The PDK used here is IHP SG13G2 with a modified .lib file: the timing, capacitance and power values were changed, while the .lef, .gds and wire RC files are unchanged. All results below are for the modified .lib, and differ from what the original PDK gives.

===== config.mk =====
export PLATFORM = ihp-sg13g2
export DESIGN_NAME = uart_echo_fifo
export DESIGN_NICKNAME = d
export VERILOG_FILES = /design/src/rtl/uart_echo_pkg.sv /design/src/rtl/sync_fifo.sv /design/src/rtl/uart_echo_fifo.sv
export SDC_FILE = /design/constraint.sdc
export NUM_CORES = 1
export LEC_CHECK = 0
export ABC_AREA = 1
export BUFFER_PORTS_ARGS = -buffer_cell sg13g2_buf_2
export CAP_MARGIN = 20
export CORE_ASPECT_RATIO = 0.6
export CORE_MARGIN = 20
export CORE_UTILIZATION = 64
export CTS_CLUSTER_DIAMETER = 120
export DETAILED_ROUTE_END_ITERATION = 6
export LIB_FILES = /design/modified/sg13g2_stdcell_typ_1p20V_25C.lib
export PLACE_DENSITY = 0.87
export SYNTH_ARGS = -nofsm -noshare
export SYNTH_HDL_FRONTEND = slang
export SYNTH_SLANG_ARGS = --single-unit
export TNS_END_PERCENT = 1

===== constraint.sdc =====
create_clock -name CLK -period 2.59 [get_ports CLK]
set_input_delay 0.1295 -clock CLK [delete_from_list [all_inputs] [get_ports CLK]]
set_output_delay 0.1295 -clock CLK [all_outputs]
set_load 0.005 [all_outputs]

===== src/rtl/uart_echo_pkg.sv =====
// Shared TX FSM encoding and ASCII constants for the UART echo controller.
// State LF exists only when UART_ECHO_CRLF_EN is defined.
package uart_echo_pkg;

  typedef enum logic [2:0] {
    IDLE    = 3'd0,
    LOAD    = 3'd1,
    WAIT_HI = 3'd2,
    WAIT_LO = 3'd3
`ifdef UART_ECHO_CRLF_EN
    ,
    LF      = 3'd4
`endif
  } tx_state_e;

  localparam logic [7:0] ASCII_CR = 8'h0D;
  localparam logic [7:0] ASCII_LF = 8'h0A;

endpackage


===== src/rtl/sync_fifo.sv =====
// Single-clock FIFO with a combinational head read and an occupancy count.
// The reset is synchronous and active-low. Memory contents are not reset.
module sync_fifo #(
  parameter int unsigned DATA_W = 8,
  parameter int unsigned DEPTH  = 16
) (
  input  logic                     clk_i,
  input  logic                     rst_ni,
  input  logic                     push,
  input  logic                     pop,
  input  logic [DATA_W-1:0]        din,
  output logic [DATA_W-1:0]        dout,
  output logic [$clog2(DEPTH):0]   fill,
  output logic                     full,
  output logic                     empty
);

  localparam int unsigned PtrW = $clog2(DEPTH);
  localparam logic [PtrW:0] FullLvl = (PtrW + 1)'(DEPTH);

  logic [DATA_W-1:0] mem_q [DEPTH];
  logic [PtrW-1:0]   wr_ptr_q, wr_ptr_d;
  logic [PtrW-1:0]   rd_ptr_q, rd_ptr_d;
  logic [PtrW:0]     fill_q, fill_d;
  logic              do_push, do_pop;

  assign full  = (fill_q == FullLvl);
  assign empty = (fill_q == '0);
  assign fill  = fill_q;
  assign dout  = mem_q[rd_ptr_q];

  // A pop from an empty FIFO is ignored, so a same-cycle push to empty is not bypassed.
  assign do_pop  = pop && !empty;
  assign do_push = push && (!full || do_pop);

  always_comb begin
    wr_ptr_d = wr_ptr_q;
    rd_ptr_d = rd_ptr_q;
    fill_d   = fill_q;
    if (do_push) begin
      wr_ptr_d = wr_ptr_q + PtrW'(1);
    end
    if (do_pop) begin
      rd_ptr_d = rd_ptr_q + PtrW'(1);
    end
    case ({do_push, do_pop})
      2'b10:   fill_d = fill_q + (PtrW + 1)'(1);
      2'b01:   fill_d = fill_q - (PtrW + 1)'(1);
      default: fill_d = fill_q;
    endcase
  end

  always_ff @(posedge clk_i) begin
    if (!rst_ni) begin
      wr_ptr_q <= '0;
      rd_ptr_q <= '0;
      fill_q   <= '0;
    end else begin
      wr_ptr_q <= wr_ptr_d;
      rd_ptr_q <= rd_ptr_d;
      fill_q   <= fill_d;
    end
  end

  always_ff @(posedge clk_i) begin
    if (do_push) begin
      mem_q[wr_ptr_q] <= din;
    end
  end

endmodule


===== src/rtl/uart_echo_fifo.sv =====
// Buffered UART echo: RX words are queued and replayed to uart_tx with a START/BUSY handshake.
// Define UART_ECHO_CRLF_EN to append LF after every transmitted CR.
module uart_echo_fifo
  import uart_echo_pkg::*;
#(
  parameter int unsigned DATA_W = 8,
  parameter int unsigned DEPTH  = 16,
  parameter int unsigned CNT_W  = 16
) (
  input  logic                   CLK,
  input  logic                   RST_N,
  input  logic                   RX_VALID,
  input  logic [DATA_W-1:0]      RX_DATA,
  input  logic                   TX_BUSY,
  output logic                   TX_START,
  output logic [DATA_W-1:0]      TX_DATA,
  output logic [DATA_W-1:0]      LAST_DATA,
  output logic [$clog2(DEPTH):0] FILL,
  output logic [CNT_W-1:0]       RX_CNT,
  output logic [CNT_W-1:0]       DROP_CNT,
  output logic                   OVERFLOW
);

  tx_state_e         state_q, state_d;
  logic              tx_start_q, tx_start_d;
  logic [DATA_W-1:0] tx_data_q, tx_data_d;
  logic [DATA_W-1:0] last_data_q, last_data_d;
  logic [CNT_W-1:0]  rx_cnt_q, rx_cnt_d;
  logic [CNT_W-1:0]  drop_cnt_q, drop_cnt_d;
  logic              overflow_q, overflow_d;

  logic                   fifo_push, fifo_pop;
  logic [DATA_W-1:0]      fifo_dout;
  logic [$clog2(DEPTH):0] fifo_fill;
  logic                   fifo_full, fifo_empty;

  sync_fifo #(
    .DATA_W (DATA_W),
    .DEPTH  (DEPTH)
  ) u_fifo (
    .clk_i  (CLK),
    .rst_ni (RST_N),
    .push   (fifo_push),
    .pop    (fifo_pop),
    .din    (RX_DATA),
    .dout   (fifo_dout),
    .fill   (fifo_fill),
    .full   (fifo_full),
    .empty  (fifo_empty)
  );

  // TX_START is registered: it is raised on the transition into LOAD so it is high exactly in LOAD.
  always_comb begin
    state_d    = state_q;
    tx_start_d = 1'b0;
    tx_data_d  = tx_data_q;
    fifo_pop   = 1'b0;
    case (state_q)
      IDLE: begin
        if (!fifo_empty && !TX_BUSY) begin
          fifo_pop   = 1'b1;
          tx_data_d  = fifo_dout;
          tx_start_d = 1'b1;
          state_d    = LOAD;
        end
      end
      LOAD: begin
        state_d = WAIT_HI;
      end
      WAIT_HI: begin
        if (TX_BUSY) begin
          state_d = WAIT_LO;
        end
      end
      WAIT_LO: begin
        if (!TX_BUSY) begin
`ifdef UART_ECHO_CRLF_EN
          if (tx_data_q == DATA_W'(ASCII_CR)) begin
            state_d = LF;
          end else begin
            state_d = IDLE;
          end
`else
          state_d = IDLE;
`endif
        end
      end
`ifdef UART_ECHO_CRLF_EN
      LF: begin
        tx_data_d  = DATA_W'(ASCII_LF);
        tx_start_d = 1'b1;
        state_d    = LOAD;
      end
`endif
      default: begin
        state_d = IDLE;
      end
    endcase
  end

  always_comb begin
    fifo_push   = RX_VALID && (!fifo_full || fifo_pop);
    rx_cnt_d    = rx_cnt_q;
    last_data_d = last_data_q;
    drop_cnt_d  = drop_cnt_q;
    overflow_d  = overflow_q;
    if (fifo_push) begin
      rx_cnt_d    = rx_cnt_q + CNT_W'(1);
      last_data_d = RX_DATA;
    end else if (RX_VALID) begin
      if (drop_cnt_q != '1) begin
        drop_cnt_d = drop_cnt_q + CNT_W'(1);
      end
      overflow_d = 1'b1;
    end
  end

  always_ff @(posedge CLK) begin
    if (!RST_N) begin
      state_q     <= IDLE;
      tx_start_q  <= 1'b0;
      tx_data_q   <= '0;
      last_data_q <= '0;
      rx_cnt_q    <= '0;
      drop_cnt_q  <= '0;
      overflow_q  <= 1'b0;
    end else begin
      state_q     <= state_d;
      tx_start_q  <= tx_start_d;
      tx_data_q   <= tx_data_d;
      last_data_q <= last_data_d;
      rx_cnt_q    <= rx_cnt_d;
      drop_cnt_q  <= drop_cnt_d;
      overflow_q  <= overflow_d;
    end
  end

  assign TX_START  = tx_start_q;
  assign TX_DATA   = tx_data_q;
  assign LAST_DATA = last_data_q;
  assign FILL      = fifo_fill;
  assign RX_CNT    = rx_cnt_q;
  assign DROP_CNT  = drop_cnt_q;
  assign OVERFLOW  = overflow_q;

endmodule

===== ihp-sg13g2_excerpts/config.mk =====
# From ihp-sg13g2/config.mk (excerpt)
# A value set with ?= is a default, which the design's own settings replace.
export DONT_USE_CELLS += \
sg13g2_lgcp_1 \
sg13g2_sighold \
sg13g2_slgcp_1 \
sg13g2_dfrbp_2
export IO_PLACER_V ?= Metal2
export IO_PLACER_H ?= Metal3
export MIN_ROUTING_LAYER    ?= Metal2
export MAX_ROUTING_LAYER    ?= Metal5

===== ihp-sg13g2_excerpts/tech.lef =====
# From ihp-sg13g2/lef/sg13g2_tech.lef (excerpt)
LAYER Metal2
  TYPE ROUTING ;
  DIRECTION VERTICAL ;
  PITCH 0.48 ;
  WIDTH 0.20 ;
END Metal2
LAYER Metal3
  TYPE ROUTING ;
  DIRECTION HORIZONTAL ;
  PITCH 0.42 ;
  WIDTH 0.20 ;
END Metal3
LAYER Metal4
  TYPE ROUTING ;
  DIRECTION VERTICAL ;
  PITCH 0.48 ;
  WIDTH 0.20 ;
END Metal4
LAYER Metal5
  TYPE ROUTING ;
  DIRECTION HORIZONTAL ;
  PITCH 0.42 ;
  WIDTH 0.20 ;
END Metal5
# From ihp-sg13g2/lef/sg13g2_stdcell.lef (excerpt)
SITE CoreSite
  CLASS CORE ;
  SIZE 0.48 BY 3.78 ;
END CoreSite

===== ihp-sg13g2_excerpts/setRC.tcl =====
# From ihp-sg13g2/setRC.tcl (excerpt)
# kohm/um and pF/um, for estimates until the routed wires are extracted.
set_layer_rc -layer Metal2 -resistance 2.53519E-03 -capacitance 1.69121E-04
set_layer_rc -layer Metal3 -resistance 1.54329E-03 -capacitance 1.82832E-04
set_layer_rc -layer Metal4 -resistance 6.31424E-04 -capacitance 1.66454E-04
set_layer_rc -layer Metal5 -resistance 6.84051E-04 -capacitance 8.57431E-05
set_wire_rc -signal -resistance 2.07259E-03 -capacitance 1.73072E-04
set_wire_rc -clock -resistance 2.48603E-03 -capacitance 1.44812E-04

===== ihp-sg13g2_excerpts/modified/cells.lib =====
/* Modified .lib (not the original IHP SG13G2 values) */
/* Excerpt of the modified library that the flow read. Cells: for some kinds of gate, the type with
   the most instances after synthesis (run 1). It also covers part of the worst setup path after
   synthesis (run 1). Delay tables are given for some arcs of that path, cut to the rows and columns
   near its slews and loads. The other tables are samples, cut to their first index points.
   Everything else is left out. */
/* /design/modified/sg13g2_stdcell_typ_1p20V_25C.lib (modified) */
library (sg13g2_stdcell_typ_1p20V_25C) {
  delay_model : table_lookup;
  capacitive_load_unit (1,pf);
  leakage_power_unit : "1pW";
  time_unit : "1ns";
  voltage_unit : "1V";
  input_threshold_pct_fall : 50;
  input_threshold_pct_rise : 50;
  nom_voltage : 1.2;
  output_threshold_pct_fall : 50;
  output_threshold_pct_rise : 50;
  slew_lower_threshold_pct_fall : 20;
  slew_lower_threshold_pct_rise : 20;
  slew_upper_threshold_pct_fall : 80;
  slew_upper_threshold_pct_rise : 80;
  power_lut_template (POWER_7x7ds1) {
    variable_1 : input_transition_time;
    variable_2 : total_output_net_capacitance;
  }
  lu_table_template (TIMING_DELAY_7x7ds1) {
    variable_1 : input_net_transition;
    variable_2 : total_output_net_capacitance;
  }
  power_lut_template (passive_POWER_7x1ds1) {
    variable_1 : input_transition_time;
  }
  cell (sg13g2_a21oi_1) {
    area : 9.072;
    cell_leakage_power : 92.7264;
    pin (Y) {
      direction : "output";
      function : "!((A1*A2)+B1)";
      timing () {
        related_pin : "A1";
        timing_sense : negative_unate;
        timing_type : combinational;
        cell_rise (TIMING_DELAY_7x7ds1) {
          index_1 ("0.0186, 0.0966, 0.174");
          index_2 ("0.001, 0.0234");
          values ( \
            "0.0483175, 0.184064", \
            "0.0748272, 0.217497", \
            "0.0893387, 0.245606" \
          );
        }
      }
      internal_power () {
        related_pin : "B1";
        rise_power (POWER_7x7ds1) {
          index_1 ("0.0186, 0.0966");
          index_2 ("0.001, 0.0234");
          values ( \
            "0.0015213, 0.00182483", \
            "0.00148097, 0.00165601" \
          );
        }
      }
    }
    pin (A1) {
      direction : "input";
      capacitance : 0.00259197;
    }
    pin (A2) {
      direction : "input";
      capacitance : 0.00262256;
    }
    pin (B1) {
      direction : "input";
      capacitance : 0.00247533;
    }
  }
  cell (sg13g2_and2_1) {
    area : 9.072;
    cell_leakage_power : 96.327;
    pin (X) {
      direction : "output";
      function : "(A*B)";
      timing () {
        related_pin : "A";
        timing_sense : positive_unate;
        timing_type : combinational;
        cell_rise (TIMING_DELAY_7x7ds1) {
          index_1 ("0.0186, 0.0966");
          index_2 ("0.001, 0.0234");
          values ( \
            "0.0483972, 0.0986099", \
            "0.0718957, 0.122819" \
          );
        }
      }
    }
    pin (A) {
      direction : "input";
      capacitance : 0.00277139;
    }
    pin (B) {
      direction : "input";
      capacitance : 0.00276437;
    }
  }
  cell (sg13g2_buf_1) {
    area : 7.2576;
    cell_leakage_power : 94.8726;
    pin (X) {
      direction : "output";
      function : "A";
    }
    pin (A) {
      direction : "input";
      capacitance : 0.00201442;
    }
  }
  cell (sg13g2_buf_8) {
    area : 23.5872;
    pin (X) {
      direction : "output";
      function : "A";
      timing () {
        related_pin : "A";
        timing_sense : positive_unate;
        timing_type : combinational;
        cell_rise (TIMING_DELAY_7x7ds1) {
          index_1 ("0.0966, 0.174, 0.3294");
          index_2 ("0.001, 0.1872");
          values ( \
            "0.116161, 0.207942", \
            "0.146662, 0.240877", \
            "0.190767, 0.290516" \
          );
        }
      }
    }
    pin (A) {
      direction : "input";
      capacitance : 0.00762354;
    }
  }
  cell (sg13g2_dfrbpq_1) {
    area : 48.9888;
    cell_leakage_power : 224.627;
    pin (Q) {
      direction : "output";
      function : "IQ";
      timing () {
        related_pin : "CLK";
        timing_sense : non_unate;
        timing_type : rising_edge;
        cell_rise (TIMING_DELAY_7x7ds1) {
          index_1 ("0.0186, 0.0966, 0.174");
          index_2 ("0.001, 0.0234, 0.039");
          values ( \
            "0.12036, 0.170598, 0.203951", \
            "0.14929, 0.199971, 0.233413", \
            "0.169055, 0.219643, 0.253077" \
          );
        }
      }
    }
    pin (CLK) {
      direction : "input";
      capacitance : 0.00282507;
      internal_power () {
        rise_power (passive_POWER_7x1ds1) {
          index_1 ("0.0186, 0.0966, 0.174");
          values ( \
            "0.00729089, 0.00703593, 0.00705335" \
          );
        }
      }
    }
    pin (D) {
      direction : "input";
      capacitance : 0.00144801;
    }
    pin (RESET_B) {
      direction : "input";
      capacitance : 0.00518839;
    }
    ff (IQ,IQN) {
      clear : "RESET_B'";
      clocked_on : "CLK";
      next_state : "D";
    }
  }
  cell (sg13g2_inv_1) {
    area : 5.4432;
    cell_leakage_power : 32.1316;
    pin (Y) {
      direction : "output";
      function : "!(A)";
      timing () {
        related_pin : "A";
        timing_sense : negative_unate;
        timing_type : combinational;
        cell_rise (TIMING_DELAY_7x7ds1) {
          index_1 ("0.0186, 0.0966, 0.174");
          index_2 ("0.001, 0.0234, 0.039");
          values ( \
            "0.0164518, 0.0679175, 0.10251", \
            "0.0318667, 0.101903, 0.137874", \
            "0.0395674, 0.128824, 0.16899" \
          );
        }
      }
    }
    pin (A) {
      direction : "input";
      capacitance : 0.00349829;
    }
  }
  cell (sg13g2_mux2_1) {
    area : 18.144;
    cell_leakage_power : 160.12;
    pin (X) {
      direction : "output";
      function : "(!S*A0)+(S*A1)";
      timing () {
        related_pin : "A0";
        timing_sense : positive_unate;
        timing_type : combinational;
        cell_rise (TIMING_DELAY_7x7ds1) {
          index_1 ("0.0186, 0.0966, 0.174");
          index_2 ("0.001, 0.0234, 0.039");
          values ( \
            "0.0590995, 0.111927, 0.145133", \
            "0.0856657, 0.138743, 0.172021", \
            "0.103744, 0.157489, 0.190874" \
          );
        }
      }
    }
    pin (A0) {
      direction : "input";
      capacitance : 0.00314202;
    }
    pin (A1) {
      direction : "input";
      capacitance : 0.00325961;
    }
    pin (S) {
      direction : "input";
      capacitance : 0.00570685;
    }
  }
  cell (sg13g2_nand2_1) {
    area : 7.2576;
    cell_leakage_power : 36.5605;
    pin (Y) {
      direction : "output";
      function : "!(A*B)";
    }
    pin (A) {
      direction : "input";
      capacitance : 0.00268391;
    }
    pin (B) {
      direction : "input";
      capacitance : 0.00276965;
    }
  }
  cell (sg13g2_nand2_2) {
    area : 10.8864;
    pin (Y) {
      direction : "output";
      function : "!(A*B)";
      timing () {
        related_pin : "A";
        timing_sense : negative_unate;
        timing_type : combinational;
        cell_fall (TIMING_DELAY_7x7ds1) {
          index_1 ("0.0186, 0.0966");
          index_2 ("0.001, 0.0468, 0.078");
          values ( \
            "0.0302573, 0.140051, 0.212534", \
            "0.053044, 0.185175, 0.258538" \
          );
        }
      }
    }
    pin (A) {
      direction : "input";
      capacitance : 0.00520021;
    }
    pin (B) {
      direction : "input";
      capacitance : 0.00531321;
    }
  }
  cell (sg13g2_nor2_1) {
    area : 7.2576;
    cell_leakage_power : 50.5833;
    pin (Y) {
      direction : "output";
      function : "!(A+B)";
      internal_power () {
        related_pin : "B";
        rise_power (POWER_7x7ds1) {
          index_1 ("0.0186, 0.0966, 0.174");
          index_2 ("0.001, 0.0234");
          values ( \
            "0.00143851, 0.00170757", \
            "0.00138479, 0.00154445", \
            "0.00148402, 0.00153021" \
          );
        }
      }
    }
    pin (A) {
      direction : "input";
      capacitance : 0.00264539;
    }
    pin (B) {
      direction : "input";
      capacitance : 0.00253958;
    }
  }
  cell (sg13g2_nor3_1) {
    area : 9.072;
    pin (Y) {
      direction : "output";
      function : "!(A+B+C)";
      timing () {
        related_pin : "C";
        timing_sense : negative_unate;
        timing_type : combinational;
        cell_fall (TIMING_DELAY_7x7ds1) {
          index_1 ("0.0186, 0.0966");
          index_2 ("0.001, 0.0234");
          values ( \
            "0.0214777, 0.0659763", \
            "0.0426811, 0.107499" \
          );
        }
      }
    }
    pin (A) {
      direction : "input";
      capacitance : 0.00261955;
    }
    pin (B) {
      direction : "input";
      capacitance : 0.00262937;
    }
    pin (C) {
      direction : "input";
      capacitance : 0.00252192;
    }
  }
  cell (sg13g2_nor3_2) {
    area : 16.3296;
    pin (Y) {
      direction : "output";
      function : "!(A+B+C)";
      timing () {
        related_pin : "C";
        timing_sense : negative_unate;
        timing_type : combinational;
        cell_rise (TIMING_DELAY_7x7ds1) {
          index_1 ("0.0186, 0.0966, 0.174, 0.3294");
          index_2 ("0.001, 0.0468");
          values ( \
            "0.0416681, 0.228173", \
            "0.0625747, 0.254555", \
            "0.075412, 0.282103", \
            "0.0930492, 0.335527" \
          );
        }
      }
    }
    pin (A) {
      direction : "input";
      capacitance : 0.00501093;
    }
    pin (B) {
      direction : "input";
      capacitance : 0.00500407;
    }
    pin (C) {
      direction : "input";
      capacitance : 0.00484751;
    }
  }
  cell (sg13g2_o21ai_1) {
    area : 9.072;
    cell_leakage_power : 74.7176;
    pin (Y) {
      direction : "output";
      function : "!((A1+A2)*B1)";
      timing () {
        related_pin : "A1";
        timing_sense : negative_unate;
        timing_type : combinational;
        cell_rise (TIMING_DELAY_7x7ds1) {
          index_1 ("0.0186, 0.0966");
          index_2 ("0.001, 0.0234, 0.039");
          values ( \
            "0.0815466, 0.272825, 0.4038", \
            "0.116325, 0.312359, 0.44368" \
          );
        }
      }
    }
    pin (A1) {
      direction : "input";
      capacitance : 0.00333783;
    }
    pin (A2) {
      direction : "input";
      capacitance : 0.00330719;
    }
    pin (B1) {
      direction : "input";
      capacitance : 0.00317753;
    }
  }
  cell (sg13g2_tiehi) {
    area : 7.2576;
    cell_leakage_power : 38.3236;
    pin (L_HI) {
      direction : "output";
      function : "1";
    }
  }
  cell (sg13g2_xnor2_1) {
    area : 14.5152;
    cell_leakage_power : 79.8545;
    pin (Y) {
      direction : "output";
      function : "!(A^B)";
      timing () {
        related_pin : "A";
        timing_sense : non_unate;
        timing_type : combinational;
        cell_rise (TIMING_DELAY_7x7ds1) {
          index_1 ("0.0186, 0.0966");
          index_2 ("0.001, 0.0234");
          values ( \
            "0.0734347, 0.25166", \
            "0.110616, 0.295087" \
          );
        }
      }
    }
    pin (A) {
      direction : "input";
      capacitance : 0.00646506;
    }
    pin (B) {
      direction : "input";
      capacitance : 0.00585156;
    }
  }
}

Results with the modified .lib:
=== After elaboration in Yosys (flattened, before gate mapping) ===
Memory sizes are Yosys's and may differ from the RTL's. A register that Yosys moved wholly into a read port is not among the register bits.
Cells that the tools add are included.

* Memories: 1
* Output and inout bits: 55
* Word-level logic and storage cells: 53
* Input port bits: 12
* Bits in writable memories: 128
* Register bits after elaboration: 58

* Eq/ne operators: 10
* Bitwise gates (word level): 1
* $add $sub $neg: 6
* Reductions and logical operators: 17
* Multiplexer cells: 9

{| class="wikitable"
|+ Memories
! name !! depth !! width !! read ports !! clocked after memory_dff !! write ports !! RTL line !! source
|-
| u_fifo.mem_q || 16 || 8 || 1 || 1 || 1 || sync_fifo.sv:21 || <nowiki>logic [DATA_W-1:0] mem_q [DEPTH];</nowiki>
|}

{| class="wikitable"
|+ Operators by type and width
! operator !! number
|-
| adder 16 x 1 -> 16 bit (second input constant) || 2
|-
| != test 16 bit (second input constant) || 1
|-
| case mux 3 bit (4 select lines) || 1
|-
| case mux 5 bit (2 select lines) || 1
|-
| 2-to-1 mux 3 bit || 3
|-
| adder 4 x 1 -> 4 bit (second input constant) || 2
|-
| equality test 3 x 2 -> 1 bit (second input constant) || 2
|-
| != test 2 bit (second input constant) || 3
|-
| AND reduction 3 bit || 2
|-
| adder 5 x 1 -> 5 bit (second input constant) || 1
|-
| equality test 5 bit (second input constant) || 1
|-
| zero test 5 bit || 1
|-
| subtractor 5 x 1 -> 5 bit (second input constant) || 1
|-
| logical AND 1 bit || 4
|-
| zero test 1 bit || 4
|-
| 2-to-1 mux 1 bit || 4
|-
| AND reduction 2 bit || 2
|-
| equality test 3 x 1 -> 1 bit (second input constant) || 1
|-
| zero test 3 bit || 1
|-
| equality test 2 x 1 -> 1 bit (second input constant) || 1
|-
| equality test 2 bit (second input constant) || 1
|-
| logical OR 1 bit || 2
|-
| nonzero test 2 bit || 1
|-
| inverter 1 bit || 1
|}

=== Depth between registers and ports, before layout ===
Gate-level depths: netlist (run 1).

* Depth after elaboration: 10
* Mapped depth: 15

=== Hierarchy ===
Synthesis (run 1) repeated with hierarchy kept, for this count alone.

* Cells, all modules: 1126
* Area, all modules: 17525.1 um^2

{| class="wikitable"
|+ Modules (own cells, without submodules)
! module !! instances !! cells each !! sequential area each (um^2) !! area an instance (um^2)
|-
| sync_fifo || 1 || 823 || 7103.4 || 12907.5
|-
| uart_echo_fifo || 1 || 303 || 2547.4 || 4617.6
|}

=== Least setup slack after synthesis (run 1) ===
OpenSTA, ideal clock, no wires.

* Path kind: flip-flop to flip-flop
* Start: reg drop_cnt_q[0] (netlist: DROP_CNT[0])
* End: reg drop_cnt_q[2] (netlist: DROP_CNT[2])
* Path slack: 965 ps
* Data required time: 2493 ps
* Buffers on the path: 3
* Clock period less this slack: 1625 ps
* Cell stages (with the launch flop): 14
* Data arrival time: 1527 ps
* Cell sequence: dfrbpq_1 nand2_2 nor3_2 nand3_1 buf_4 nor3_2 nand3_1 buf_4 nor3_2 nand3_1 nor3_2 buf_8 nor3_1 nor3_2

* Word-level cells in the longest chain between the ends: 2
* Elaborated cells on any way between the ends: 3
* Those cells by class: add/sub (1); eq/ne (1); reduce/logical (1)

{| class="wikitable"
|+ Ends and longest elaborated chain
! what !! RTL line !! source
|-
| start, declared || uart_echo_fifo.sv:29 || <nowiki>logic [CNT_W-1:0] drop_cnt_q, drop_cnt_d;</nowiki>
|-
| start signal, assigned || uart_echo_fifo.sv:133 || <nowiki>drop_cnt_q <= drop_cnt_d;</nowiki>
|-
| branches (longest 2 deep; another with adder 16 x 1 -> 16 bit) || - ||
|}

Several ways; the timed one is not identified.
A chain may end at the register's enable or synchronous reset.

=== Worst setup path after layout (run 1) ===
* Start: reg drop_cnt_q[1] (netlist: DROP_CNT[1])
* End: reg drop_cnt_q[5] (netlist: DROP_CNT[5])

The elaborated chain is that of the path after synthesis.

=== Cells and area after synthesis (run 1), for the excerpt's cell types ===
{| class="wikitable"
|+ Cells by type
! library cell !! number !! area of all instances (um^2)
|-
| nor2_1 || 291 || 2112.0
|-
| dfrbpq_1 || 193 || 9454.8
|-
| a21oi_1 || 153 || 1388.0
|-
| nor3_1 || 97 || 880.0
|-
| inv_1 || 64 || 348.4
|-
| buf_1 || 59 || 428.2
|-
| nand2_1 || 33 || 239.5
|-
| and2_1 || 29 || 263.1
|-
| mux2_1 || 15 || 272.2
|-
| nor3_2 || 15 || 244.9
|-
| xnor2_1 || 10 || 145.2
|-
| buf_8 || 3 || 70.8
|-
| nand2_2 || 1 || 10.9
|-
| o21ai_1 || 1 || 9.1
|-
| tiehi || 1 || 7.3
|-
| other types (12) || 72 || 867.1
|-
| total || 1037 || 16741.3
|}

=== Worst setup path after synthesis (run 1), arc by arc ===
OpenSTA, ideal clock, no wires.

* Path kind: flip-flop to flip-flop
* Launch clock arrival: 0.0000 ns

{| class="wikitable"
|+ Arcs
! library cell !! pins !! edge in and out !! input slew (ns) !! load (pF) !! cell delay (ns)
|-
| dfrbpq_1 || CLK->Q || rise->rise || 0.0000 || 0.0232 || 0.1630
|-
| nand2_2 || A->Y || rise->fall || 0.0787 || 0.0130 || 0.0811
|-
| nor3_2 || C->Y || fall->rise || 0.0654 || 0.0139 || 0.1077
|-
| nand3_1 || A->Y || rise->fall || 0.1147 || 0.0032 || 0.0958
|-
| buf_4 || A->X || fall->fall || 0.0734 || 0.0150 || 0.1221
|-
| nor3_2 || C->Y || fall->rise || 0.0351 || 0.0139 || 0.0990
|-
| nand3_1 || A->Y || rise->fall || 0.1113 || 0.0032 || 0.0949
|-
| buf_4 || A->X || fall->fall || 0.0727 || 0.0150 || 0.1217
|-
| nor3_2 || C->Y || fall->rise || 0.0351 || 0.0139 || 0.0989
|-
| nand3_1 || A->Y || rise->fall || 0.1112 || 0.0073 || 0.1257
|-
| nor3_2 || C->Y || fall->rise || 0.1064 || 0.0231 || 0.1578
|-
| buf_8 || A->X || rise->rise || 0.1672 || 0.0283 || 0.1578
|-
| nor3_1 || C->Y || rise->fall || 0.0426 || 0.0050 || 0.0371
|-
| nor3_2 || B->Y || fall->rise || 0.0356 || 0.0014 || 0.0648
|}

* Data arrival time: 1.5272 ns
* Data required time: 2.4927 ns
* Path slack: 0.9654 ns

Results with the modified .lib:
==> qor.txt, run 1 <==
count of different cell masters after synthesis: 27
register area share after synthesis: 56.5%
global placer's final weighted congestion: 0.492
Sw Pwr: 1850 uW
fin crit period: 2.22 ns
Crit Path Category: reg -> reg
max capacitance violation total: 0
H-tree depth reported by CTS: 5
synthesis-to-finish area growth: 22.8%
# rows: 32
maximum vdd drop: 5370 uV
violations in the final reports: fanout limit
critical path's most frequent cell: sg13g2_nor3_2
count of final max-slew check failures: 0
remaining max-slew budget at the tightest pin: 85.6%
final critical-path share of the clock period: 85.7%
internal power consumption: 4330 uW
Buf/Inv on CP: 1
fraction of final layout cells sized beyond drive strength 1: 9.91%
longest individual stage delay on the worst path: 0.28 ns
via count of the first global-routing pass: 8200
chip width: 249 um
die outline area: 41100 um2
Via-to-Cell Ratio: 5.88
data required time at the worst endpoint: 2.95 ns
HP Start: RX_VALID
largest net degree at the start of global routing: 17
cell area after layout: 20600 um2
clock latency at the later pin of the worst-skew pair: 0.46 ns
Worst Tran Pin Value: 0.362 ns
launching element type of the critical path: flop
vias after detailed routing: 8134
depth of the critical timing path with buffers and inverters included: 11
placeable core region: 25200 um2
flip-flop and latch count after synthesis: 193
final-layout fill cell count: 920
gate count after technology mapping: 1037
first-pass GRT wire length: 55.7 mm
port bufs: 66
Ys Warns: 1
Sum Neg Setup Slack: 0 ns
launch point of the worst reg-to-reg path: DROP_CNT[1]$_SDFFE_PN0P_
net switching share of the total power: 29.9%
root cell of the clock tree: sg13g2_buf_8
share of total power in sequential cells: 51.9%
Fin Clk Skew: 0.0150 ns
crit-path max FO: 8
summed instance area of the synthesized netlist: 16700 um2
result of the run: complete, but fails checks
endpoint kind of the worst setup timing path: flop
# placed instances: 1323
Placed Area: 18900 um2
inserted tap cell count: 0
all-layer global routing usage: 11.7%
First-pass DRT Iterations: 5
CTS tree: done
most frequently used flop master after synthesis: sg13g2_dfrbpq_1
Sinks on Clock Net: 193
unrepaired setup endpoints after global routing: false
detailed placement HPWL: 26.1 mm
I/O pins: 67
Max Buffers Root-to-Sink: 3
antenna violations before repair: 0
class of the tightest hold or removal check: in -> reg
number of design rule violations left after detail routing: 0
total CTS buffers: 49
drt initial violations: 475
series of cell instances along the critical path: nand2_2 > nor3_2 > nand3_1 > nor3_2 > nand3_1 > nor3_2 > nand3_1 > nor3_2 > buf_1 > nor3_1 > nor3_2
Layout Nets: 1396
global route overflow: 0
Mapped Avg Cell Area: 16.1 um2
combinational group share of total power: 18.1%
Hold Path Stages: 5
final routed wirelength across all metal layers: 35.9 mm
Leakage Power: 0.280 uW
routed wirelength normalized by instance count: 25.9 um
Initial Utilization: 66.4%
maximum clock frequency: 450 MHz
count of placed standard cells in the final layout, fillers left out: 1383
Power per Cell Area: 301 nW/um2
final-report hold violation count: 0
setup violators final: 0
data arrival at the endpoint of the critical path: 2.58 ns
slowest stage cell, crit path: sg13g2_nand3_1
Die Height: 165 um
pins over their fanout limit: 1
length in cells of the worst reg-to-reg path: 11
proportion of power drawn by the clock network: 30.1%
register clock-pin slew on the reported worst setup and hold paths: 0.04 ns
cell family contributing the most delay on the critical path: simple AND/OR/NAND/NOR gates
Antenna Nets Post-Route: 0
diodes inserted: 0
startpoint of the most critical setup path: DROP_CNT[1]$_SDFFE_PN0P_
final core occ: 81.6%
final cells by class:
type,instances,area [um2],share of cell area (%)
timing repair buffer,169,1440,7.00
clock buffer,50,1520,7.39
inverter,64,348,1.69
sequential,193,9450,46.0
tie,193,1400,6.81
multi-input combinational,714,6390,31.1
path summary, 6_finish.rpt:
kind | end | slack, ns
worst max-delay path | DROP_CNT[5]$_SDFFE_PN0P_ | 0.37
worst min-delay path | RX_CNT[13]$_SDFFE_PN0P_ | 0.007
worst max register to register | DROP_CNT[5]$_SDFFE_PN0P_ | 0.37
worst min register to register | u_fifo.mem_q[14][3]$_DFFE_PP_ | 0.24
worst min-delay path, delay by kind of cell:
family | cells | cell delay (ns)
AO/OA/AOI/OAI | 1 | 0.09
buffers and inverters | 2 | 0.13
AND/OR/NAND/NOR | 2 | 0.09
cell families (layout without fill, tap and decap cells):
family,after synthesis,in the layout,share of synthesized area [%]
multiplexers,15,15,1.63
other,1,193,0.0434
buffers and inverters,129,283,5.29
AO/OA/AOI/OAI,186,186,11.0
XOR/XNOR,14,14,1.21
flip-flops,193,193,56.5
AND/OR/NAND/NOR,499,499,24.4
metal layers:
metal   share of wire (%)  wire (um)  track usage, %
Metal2                 49      17700            28.7
Metal3                 46      16400            19.1
Metal4                4.6       1650           0.265
Metal5               0.31        111               0
state kept, by name, indices dropped and copies added, names as in the netlist:
name / cells
state_q: 2
LAST_DATA: 8
RX_CNT: 16
OVERFLOW: 1
u_fifo.rd_ptr_q: 4
DROP_CNT: 16
u_fifo.fill: 5
TX_START: 1
u_fifo.wr_ptr_q: 4
u_fifo.mem_q: 128
TX_DATA: 8
placed cells by master, fill, tap and decap left out, drive strengths merged:
master	instances
nand2	34
dfrbpq	193
buf	209
mux2	15
nand3	10
and3	2
a21o	3
inv	64
xnor2	10
a22oi	5
dlygate4sd3	10
a21oi	153
o21ai	1
nor2b	8
xor2	4
and2	29
nor2	295
nor3	112
tiehi	193
nor4	8
a221oi	24
nand4	1
power groups by stage:
stage / clock network, uW / logic [uW] / registers (uW)
global placement: 0 / 1010 / 3220
global route: 1980 / 1250 / 3250
detailed placement: 0 / 1050 / 3230
CTS: 1850 / 1090 / 3210
floorplan: 0 / 655 / 3180
finish: 1860 / 1120 / 3210
through the flow:
step,hold WS (ns),setup slack (ns),total power (uW)
2_1_floorplan,0.223,0.965,3830
3_3_place_gp,0.230,0.637,4230
3_5_place_dp,0.233,0.470,4290
4_1_cts,0.00591,0.423,6150
5_1_grt,0.0156,0.176,6470
6_report,0.00700,0.370,6190
cell usage after synthesis (2+ instances only):
cell type	number	share of area, %
sg13g2_a21o_1	3	0.23
sg13g2_a21oi_1	153	8.3
sg13g2_a221oi_1	24	2.1
sg13g2_a22oi_1	5	0.32
sg13g2_and2_1	29	1.6
sg13g2_and3_1	2	0.15
sg13g2_buf_1	59	2.6
sg13g2_buf_4	2	0.17
sg13g2_buf_8	3	0.42
sg13g2_dfrbpq_1	193	56
sg13g2_inv_1	64	2.1
sg13g2_mux2_1	15	1.6
sg13g2_nand2_1	33	1.4
sg13g2_nand3_1	10	0.54
sg13g2_nor2_1	291	13
sg13g2_nor2_2	4	0.26
sg13g2_nor2b_1	8	0.43
sg13g2_nor3_1	97	5.3
sg13g2_nor3_2	15	1.5
sg13g2_nor4_1	8	0.52
sg13g2_xnor2_1	10	0.87
sg13g2_xor2_1	4	0.35
timing repair:
action	CTS	global route
resized for setup	0	0
setup buffers	0	0
endpoints found under the hold margin	49	0
hold buffers	10	0
No activity file was read; power rests on OpenSTA's default activity.
==> run 2, diff against run 1 <==
--- a/config.mk
+++ b/config.mk
@@ -10,12 +10,13 @@
 export CAP_MARGIN = 20
 export CORE_ASPECT_RATIO = 0.6
 export CORE_MARGIN = 20
-export CORE_UTILIZATION = 64
+export CORE_UTILIZATION = 65
 export CTS_CLUSTER_DIAMETER = 120
 export DETAILED_ROUTE_END_ITERATION = 6
 export LIB_FILES = /design/modified/sg13g2_stdcell_typ_1p20V_25C.lib
-export PLACE_DENSITY = 0.87
+export PLACE_DENSITY = 0.85
 export SYNTH_ARGS = -nofsm -noshare
 export SYNTH_HDL_FRONTEND = slang
+export SYNTH_HIERARCHICAL = 1
 export SYNTH_SLANG_ARGS = --single-unit
 export TNS_END_PERCENT = 1
Results with the modified .lib:
==> run 2 against run 1 <==
  * The run still ends with fanout limit unresolved
  * Cell area is 3.4% higher
  * Clock power is 3% higher
  * First-iteration DRC count is 1.1% lower
  * Critical path depth is 8 higher
  * Die area is 2.4% higher
  * Wire length is 2.5% higher
  * Via count is 4.6% higher
  * Global-route usage hardly changed
  * Hold slack better by 0.23 ns
  * Sequential power is 3% higher
  * Clock skew is 0.0029 ns lower
  * Combinational power is 4% higher
  * Critical path type unchanged
  * Critical endpoint is now RX_CNT[11]$_SDFFE_PN0P_
==> qor.txt, run 2 <==
unrepaired setup endpoints after global routing: false
Antenna Nets Post-Route: 0 (unchanged)
setup violators final: 0 (unchanged)
synthesis-to-finish area growth: 21.3%
final-layout fill cell count: 951 (+3.4%)
number of flip-flops in the largest register: 128 (unchanged)
CTS tree: done
Setup WS post-layout: 0.712 ns (+0.342 ns)
global route overflow: 0 (unchanged)
cell family contributing the most delay on the critical path: simple AND/OR/NAND/NOR gates
final critical-path share of the clock period: 72.5% (-13 points)
destination of the worst register-to-register timing path: RX_CNT[11]$_SDFFE_PN0P_
flip-flop and latch count after synthesis: 197 (+2.1%)
Sinks on Clock Net: 197 (+2.1%)
first-pass GRT wire length: 57.6 mm (+3.5%)
register area share after synthesis: 55.1% (-1.4 points)
crit-path max FO: 8 (unchanged)
final core occ: 83.0% (+1.5 points)
Layout Nets: 1494 (+7.0%)
diodes inserted: 0 (unchanged)
Leakage Power: 0.269 uW (-3.9%)
area of the multi-input gates: 6530 um2 (+2.2%)
pins over their fanout limit: 1 (unchanged)
Most flops, register: u_fifo/mem_q
number of gates given a new drive strength after cts: 0 (unchanged)
drt initial violations: 470 (-1.1%)
inserted tap cell count: 0 (unchanged)
root cell of the clock tree: sg13g2_buf_8
class of the tightest hold or removal check: reg -> reg
critical path's most frequent cell: sg13g2_nor2_2
Commonest cells post-synth: sg13g2_nor2_1 (271), sg13g2_dfrbpq_1 (197), sg13g2_a21oi_1 (194), sg13g2_inv_1 (102), sg13g2_nor3_1 (69)
count of final max-slew check failures: 0 (unchanged)
data required time at the worst endpoint: 2.95 ns (about the same)
Worst Tran Pin Value: 0.292 ns (-0.0700 ns)
port bufs: 66 (unchanged)
Sum Neg Setup Slack: 0 ns (unchanged)
H-tree depth reported by CTS: 5 (unchanged)
Crit Path Category: reg -> reg
endpoint kind of the worst setup timing path: flop
die outline area: 42100 um2 (+2.4%)
max capacitance violation total: 0 (unchanged)
HP Start: DROP_CNT[4]$_SDFFE_PN0P_
most frequently used flop master after synthesis: sg13g2_dfrbpq_1
Ys Warns: 4 (+3)
total CTS buffers: 49 (unchanged)
result of the run: complete, but fails checks
remaining max-slew budget at the tightest pin: 88.3% (+2.8 points)
worst slack after detailed placement: 0.785 ns (+0.315 ns)
Worst Hold Endpoint: DROP_CNT[4]$_SDFFE_PN0P_
routed wirelength normalized by instance count: 24.8 um (-4.5%)
maximum vdd drop: 2810 uV (-48%)
top-count cell post-synth: sg13g2_nor2_1
data arrival at the endpoint of the critical path: 2.23 ns (-0.35 ns)
dominant cell type by area after synthesis: sg13g2_dfrbpq_1
chip width: 252 um (+1.3%)
launching element type of the critical path: flop
Worst Hold Slack: 0.241 ns (+0.234 ns)
maximum clock frequency: 533 MHz (+18%)
number of buffers inserted by hold repair at cts: 11 (+1)
I/O pins: 67 (unchanged)
series of cell instances along the critical path: nor2_2 > and3_1 > nor2_1 > and2_1 > nor2b_1 > nor2_2 > buf_1 > inv_2 > nor2_2 > nand2_1 > inv_1 > nand2_1 > nor2_2 > nand2_1 > inv_1 > nand2_2 > nor3_2 > nor2_1 > nor3_1
proportion of netlist area held by the largest area contributor: 55.1% (-1.4 points)
detailed placement HPWL: 27.0 mm (+3.4%)
summed instance area of the synthesized netlist: 17500 um2 (+4.7%)
Power per Cell Area: 300 nW/um2 (-0.34%)
most common cell after layout, fill and taps aside: sg13g2_nor2_1
final routed wirelength across all metal layers: 36.8 mm (+2.5%)
cell area after layout: 21300 um2 (+3.4%)
fraction of final layout cells sized beyond drive strength 1: 11.4% (+1.5 points)
fin crit period: 1.88 ns (-0.342 ns)
vias after detailed routing: 8510 (+4.6%)
Mapped Avg Cell Area: 15.6 um2 (-3.6%)
count of different cell masters after synthesis: 31 (+15%)
number of buffers added for setup after CTS: 0 (unchanged)
Fin Clk Skew: 0.0120 ns (-0.00295 ns)
final-report hold violation count: 0 (unchanged)
Placed Area: 19500 um2 (+3.3%)
launch point of the worst reg-to-reg path: u_fifo/fill[0]$_SDFFE_PN0P_
number of design rule violations left after detail routing: 0 (unchanged)
Initial Utilization: 68.4% (+2.0 points)
global placer's final weighted congestion: 0.494 (+0.45%)
FF-to-FF setup slack: 0.71 ns (+0.34 ns)
largest net degree at the start of global routing: 17 (unchanged)
gate count after technology mapping: 1126 (+8.6%)
length in cells of the worst reg-to-reg path: 19 (+8)
Hold Path Stages: 2 (-3)
antenna violations before repair: 0 (unchanged)
most frequent cells in the layout: sg13g2_nor2_1 (271), sg13g2_dfrbpq_1 (197), sg13g2_tiehi (197)
violations in the final reports: fanout limit
placeable core region: 25600 um2 (+1.6%)
Die Height: 167 um (+1.2%)
First-pass DRT Iterations: 5 (unchanged)
Via-to-Cell Ratio: 5.73 (-2.6%)
register clock-pin slew on the reported worst setup and hold paths: 0.04 ns (about the same)
Max Buffers Root-to-Sink: 3 (unchanged)
clock latency at the later pin of the worst-skew pair: 0.47 ns (about the same)
largest cells by area after synthesis: sg13g2_dfrbpq_1 (55%), sg13g2_nor2_1 (11%), sg13g2_a21oi_1 (10%)
slowest stage cell, crit path: sg13g2_buf_1
# rows: 32 (unchanged)
storage element area: 9650 um2 (+2.1%)
via count of the first global-routing pass: 8573 (+4.5%)
Buf/Inv on CP: 4 (+3)
all-layer global routing usage: 11.7% (about the same)
longest individual stage delay on the worst path: 0.26 ns (-0.02 ns)
## run 2: worst reg2reg max path: stages (launching register included)
cell,delay [ns]
sg13g2_dfrbpq_1,0.21
sg13g2_nor2_2,0.07
sg13g2_and3_1,0.08
sg13g2_nor2_1,0.05
sg13g2_and2_1,0.11
sg13g2_nor2b_1,0.06
sg13g2_nor2_2,0.06
sg13g2_buf_1,0.26
sg13g2_inv_2,0.06
sg13g2_nor2_2,0.06
sg13g2_nand2_1,0.06
sg13g2_inv_1,0.06
sg13g2_nand2_1,0.10
sg13g2_nor2_2,0.09
sg13g2_nand2_1,0.07
sg13g2_inv_1,0.06
sg13g2_nand2_2,0.09
sg13g2_nor3_2,0.10
sg13g2_nor2_1,0.05
sg13g2_nor3_1,0.09
## run 2: power breakdown
part | total (uW) | internal [uW] | switching [uW]
logic | 1170 | 304 | 862
clock network | 1910 | 991 | 920
registers | 3300 | 3120 | 178
## run 2: metrics by stage
stage	total power [uW]	instances
after floorplan	3960	1321
after global placement	4350	1420
after detailed placement	4410	1420
after CTS	6330	1485
after global routing	6660	1485
final	6380	1485
## run 2: worst max-delay path by stage
stage | startpoint | endpoint | slack (ns) | depth (start not counted)
floorplan | u_fifo/fill[0]$_SDFFE_PN0P_ | u_fifo/mem_q[15][6]$_DFFE_PP_ | 1.00 | 19
global placement | u_fifo/fill[0]$_SDFFE_PN0P_ | u_fifo/mem_q[10][1]$_DFFE_PP_ | 0.86 | 14
detailed placement | u_fifo/fill[0]$_SDFFE_PN0P_ | RX_CNT[11]$_SDFFE_PN0P_ | 0.79 | 19
CTS | u_fifo/fill[0]$_SDFFE_PN0P_ | RX_CNT[11]$_SDFFE_PN0P_ | 0.76 | 19
global route | u_fifo/fill[2]$_SDFFE_PN0P_ | u_fifo/fill[4]$_SDFFE_PN0P_ | 0.49 | 17
finish | u_fifo/fill[0]$_SDFFE_PN0P_ | RX_CNT[11]$_SDFFE_PN0P_ | 0.71 | 19
## run 2: cells by family after synthesis
group | Yosys count | share of synthesized area [%]
XOR/XNOR | 8 | 0.663
buffers and inverters | 170 | 7.57
AO/OA/AOI/OAI | 273 | 14.4
flip-flops | 197 | 55.1
AND/OR/NAND/NOR | 474 | 22.0
multiplexers | 2 | 0.207
other | 2 | 0.0828
## run 2: metal layers
layer | global-route usage, % | vias up | wire length (um)
Metal5 | 0.0997 | - | 110
Metal3 | 19.3 | 318 | 16700
Metal4 | 0.307 | 8 | 1600
Metal2 | 27.8 | 3847 | 18300
Metal1 | - | 4337 | -
## run 2: final cells by class
cell class              instances  area share, %
multi-input cells             757           30.7
flip-flops and latches        197           45.4
tie cells                     197           6.72
repair buffers                174           6.97
clock buffers                  54           7.42
inverters                     106           2.76
==> run 3, diff against run 2 <==
--- a/config.mk
+++ b/config.mk
@@ -10,11 +10,11 @@
 export CAP_MARGIN = 20
 export CORE_ASPECT_RATIO = 0.6
 export CORE_MARGIN = 20
-export CORE_UTILIZATION = 65
+export CORE_UTILIZATION = 60
 export CTS_CLUSTER_DIAMETER = 120
 export DETAILED_ROUTE_END_ITERATION = 6
 export LIB_FILES = /design/modified/sg13g2_stdcell_typ_1p20V_25C.lib
-export PLACE_DENSITY = 0.85
+export PLACE_DENSITY = 0.79
 export SYNTH_ARGS = -nofsm -noshare
 export SYNTH_HDL_FRONTEND = slang
 export SYNTH_HIERARCHICAL = 1
==> constraint.sdc (replaced) <==
create_clock -name CLK -period 1.95 [get_ports CLK]
set_input_delay 0.0975 -clock CLK [delete_from_list [all_inputs] [get_ports CLK]]
set_output_delay 0.0975 -clock CLK [all_outputs]
set_load 0.005 [all_outputs]
Results with the modified .lib:
==> run 3 against run 2 <==
  * The flow still finishes with violations (fanout limit)
  * Flip-flop and latch count did not move
  * Combinational power up 29%
  * Critical path depth fell by 6
  * Global-route usage fell by 1.4 points
  * Worst setup slack worse by 0.52 ns
  * Die area up 6.7%
  * Sequential power rose by 32%
  * Via count decreased by 2.4%
  * Critical path type unchanged
  * Wire length shrank 5.4%
  * Largest power group unchanged
==> qor.txt, run 3 (same netlist as run 2, synthesis figures left out) <==
result of the run: complete, but fails checks
all-layer global routing usage: 10.3% (-1.4 points)
chip width: 261 um (+3.4%)
first-pass GRT wire length: 54.9 mm (-4.7%)
CTS tree: done
clock latency at the later pin of the worst-skew pair: 0.46 ns (about the same)
count of placed standard cells in the final layout, fillers left out: 1491 (+0.40%)
H-tree depth reported by CTS: 5 (unchanged)
violations in the final reports: fanout limit
critical path's most frequent cell: sg13g2_nor2_2
final critical-path share of the clock period: 90.1% (+18 points)
class of the tightest hold or removal check: reg -> reg
port bufs: 66 (unchanged)
# placed instances: 1424 (+0.28%)
Initial Utilization: 61.9% (-6.6 points)
worst slack after detailed placement: 0.218 ns (-0.567 ns)
Antenna Nets Post-Route: 0 (unchanged)
crit-path max FO: 8 (unchanged)
Sinks on Clock Net: 197 (unchanged)
internal power consumption: 5870 uW (+33%)
diodes inserted: 0 (unchanged)
proportion of power drawn by the clock network: 30.2% (+0.2 points)
most frequent cells in the layout: sg13g2_nor2_1 (271), sg13g2_dfrbpq_1 (197), sg13g2_tiehi (197)
Fin Clk Skew: 0.00823 ns (-0.00379 ns)
longest individual stage delay on the worst path: 0.27 ns (about the same)
maximum clock frequency: 569 MHz (+6.9%)
Most flops, register: u_fifo/mem_q
number of gates given a new drive strength after cts: 0 (unchanged)
antenna violations before repair: 0 (unchanged)
via count of the first global-routing pass: 8472 (-1.2%)
slowest stage cell, crit path: sg13g2_nand3_1
drt initial violations: 361 (-23%)
Setup WS post-layout: 0.193 ns (-0.519 ns)
Sum Neg Setup Slack: 0 ns (unchanged)
Die Height: 172 um (+3.1%)
global placer's final weighted congestion: 0.490 (-0.71%)
Layout Nets: 1500 (+0.40%)
fin crit period: 1.76 ns (-0.121 ns)
Max Buffers Root-to-Sink: 3 (unchanged)
unrepaired setup endpoints after global routing: false
number of design rule violations left after detail routing: 0 (unchanged)
share of total power in sequential cells: 51.8% (about the same)
remaining max-slew budget at the tightest pin: 86.3% (-2.0 points)
fraction of final layout cells sized beyond drive strength 1: 11.7% (+0.29 points)
series of cell instances along the critical path: nor2_2 > and3_1 > nor2_1 > and2_1 > nor2b_1 > nor2_2 > inv_1 > nor2_2 > nand3_1 > nor2_2 > buf_1 > nor2_1 > a21oi_1
combinational group share of total power: 18.0% (-0.3 points)
I/O pins: 67 (unchanged)
# rows: 34 (+6.3%)
Power per Cell Area: 395 nW/um2 (+32%)
data required time at the worst endpoint: 2.31 ns (-0.64 ns)
count of final max-slew check failures: 0 (unchanged)
register clock-pin slew on the reported worst setup and hold paths: 0.04 ns (about the same)
launching element type of the critical path: flop
max capacitance violation total: 0 (unchanged)
total CTS buffers: 49 (unchanged)
net switching share of the total power: 30.2% (-0.51 points)
setup violators final: 0 (unchanged)
routed wirelength normalized by instance count: 23.3 um (-5.8%)
final routed wirelength across all metal layers: 34.8 mm (-5.4%)
most common cell after layout, fill and taps aside: sg13g2_nor2_1
endpoint kind of the worst setup timing path: flop
largest net degree at the start of global routing: 17 (unchanged)
final-report hold violation count: 0 (unchanged)
inserted tap cell count: 0 (unchanged)
final core occ: 75.3% (-7.8 points)
Leakage Power: 0.367 uW (+36%)
Via-to-Cell Ratio: 5.57 (-2.8%)
Crit Path Category: reg -> reg
die outline area: 44900 um2 (+6.7%)
detailed placement HPWL: 26.3 mm (-2.5%)
number of flip-flops in the largest register: 128 (unchanged)
First-pass DRT Iterations: 5 (unchanged)
total design power: 8410 uW (+32%)
Sw Pwr: 2540 uW (+30%)
maximum vdd drop: 4590 uV (+63%)
placeable core region: 28300 um2 (+11%)
synthesis-to-finish area growth: 21.6%
root cell of the clock tree: sg13g2_buf_8
vias after detailed routing: 8305 (-2.4%)
global route overflow: 0 (unchanged)
Worst Tran Pin Value: 0.343 ns (+0.0507 ns)
pins over their fanout limit: 1 (unchanged)
data arrival at the endpoint of the critical path: 2.12 ns (-0.11 ns)
final-layout fill cell count: 1250 (+31%)
## run 3: final cells by class
| type | count | area [um2] | share of cell area (%) |
|---|---|---|---|
| Sequential cell | 197 | 9650 | 45.3 |
| Multi-Input combinational cell | 757 | 6530 | 30.7 |
| Tie cell | 197 | 1430 | 6.71 |
| Timing Repair Buffer | 180 | 1530 | 7.20 |
| Clock buffer | 54 | 1580 | 7.40 |
| Inverter | 106 | 588 | 2.76 |
## run 3: worst max-delay path, delay by kind of cell, from the launching register on
kind / cells / cell delay (ns)
buf+inv: 2 / 0.29
simple gates: 10 / 1.11
flops: 1 / 0.20
compound gates: 1 / 0.06
## run 3: what timing repair did
item | 4_1_cts | 5_1_grt
setup endpoints to repair | 0 | 3
hold endpoints to repair | 72 | 0
hold buffers | 11 | 0
setup buffers | 0 | 2
## run 3: path summary, 6_finish.rpt
kind / startpoint / end / slack (ns) / cells after the start
max: u_fifo/fill[0]$_SDFFE_PN0P_ / u_fifo/mem_q[0][4]$_DFFE_PP_ / 0.19 / 13
min reg2reg: u_fifo/mem_q[1][6]$_DFFE_PP_ / u_fifo/mem_q[1][6]$_DFFE_PP_ / 0.24 / 2
min: u_fifo/mem_q[1][6]$_DFFE_PP_ / u_fifo/mem_q[1][6]$_DFFE_PP_ / 0.24 / 2
max reg2reg: u_fifo/fill[0]$_SDFFE_PN0P_ / u_fifo/mem_q[0][4]$_DFFE_PP_ / 0.19 / 13
## run 3: power by group through the flow
stage | clock network [uW] | logic, uW | registers (uW)
floorplan | 0 | 938 | 4320
global placement | 0 | 1400 | 4380
detailed placement | 0 | 1460 | 4390
CTS | 2550 | 1490 | 4360
global route | 2720 | 1730 | 4390
finish | 2540 | 1510 | 4360
## run 3: metal layers
| layer | track usage [%] | wire (um) |
|---|---|---|
| Metal4 | 0 | 1110 |
| Metal2 | 23.9 | 17000 |
| Metal3 | 18.0 | 16600 |
| Metal5 | 0 | 26 |
## run 3: through the flow
| step | area [um2] | hold WS, ns |
|---|---|---|
| CTS | 21300 | 0.239 |
| detailed placement | 19500 | 0.231 |
| global placement | 19500 | 0.226 |
| global route | 21300 | 0.246 |
| floorplan | 18900 | 0.173 |
| finish | 21300 | 0.238 |
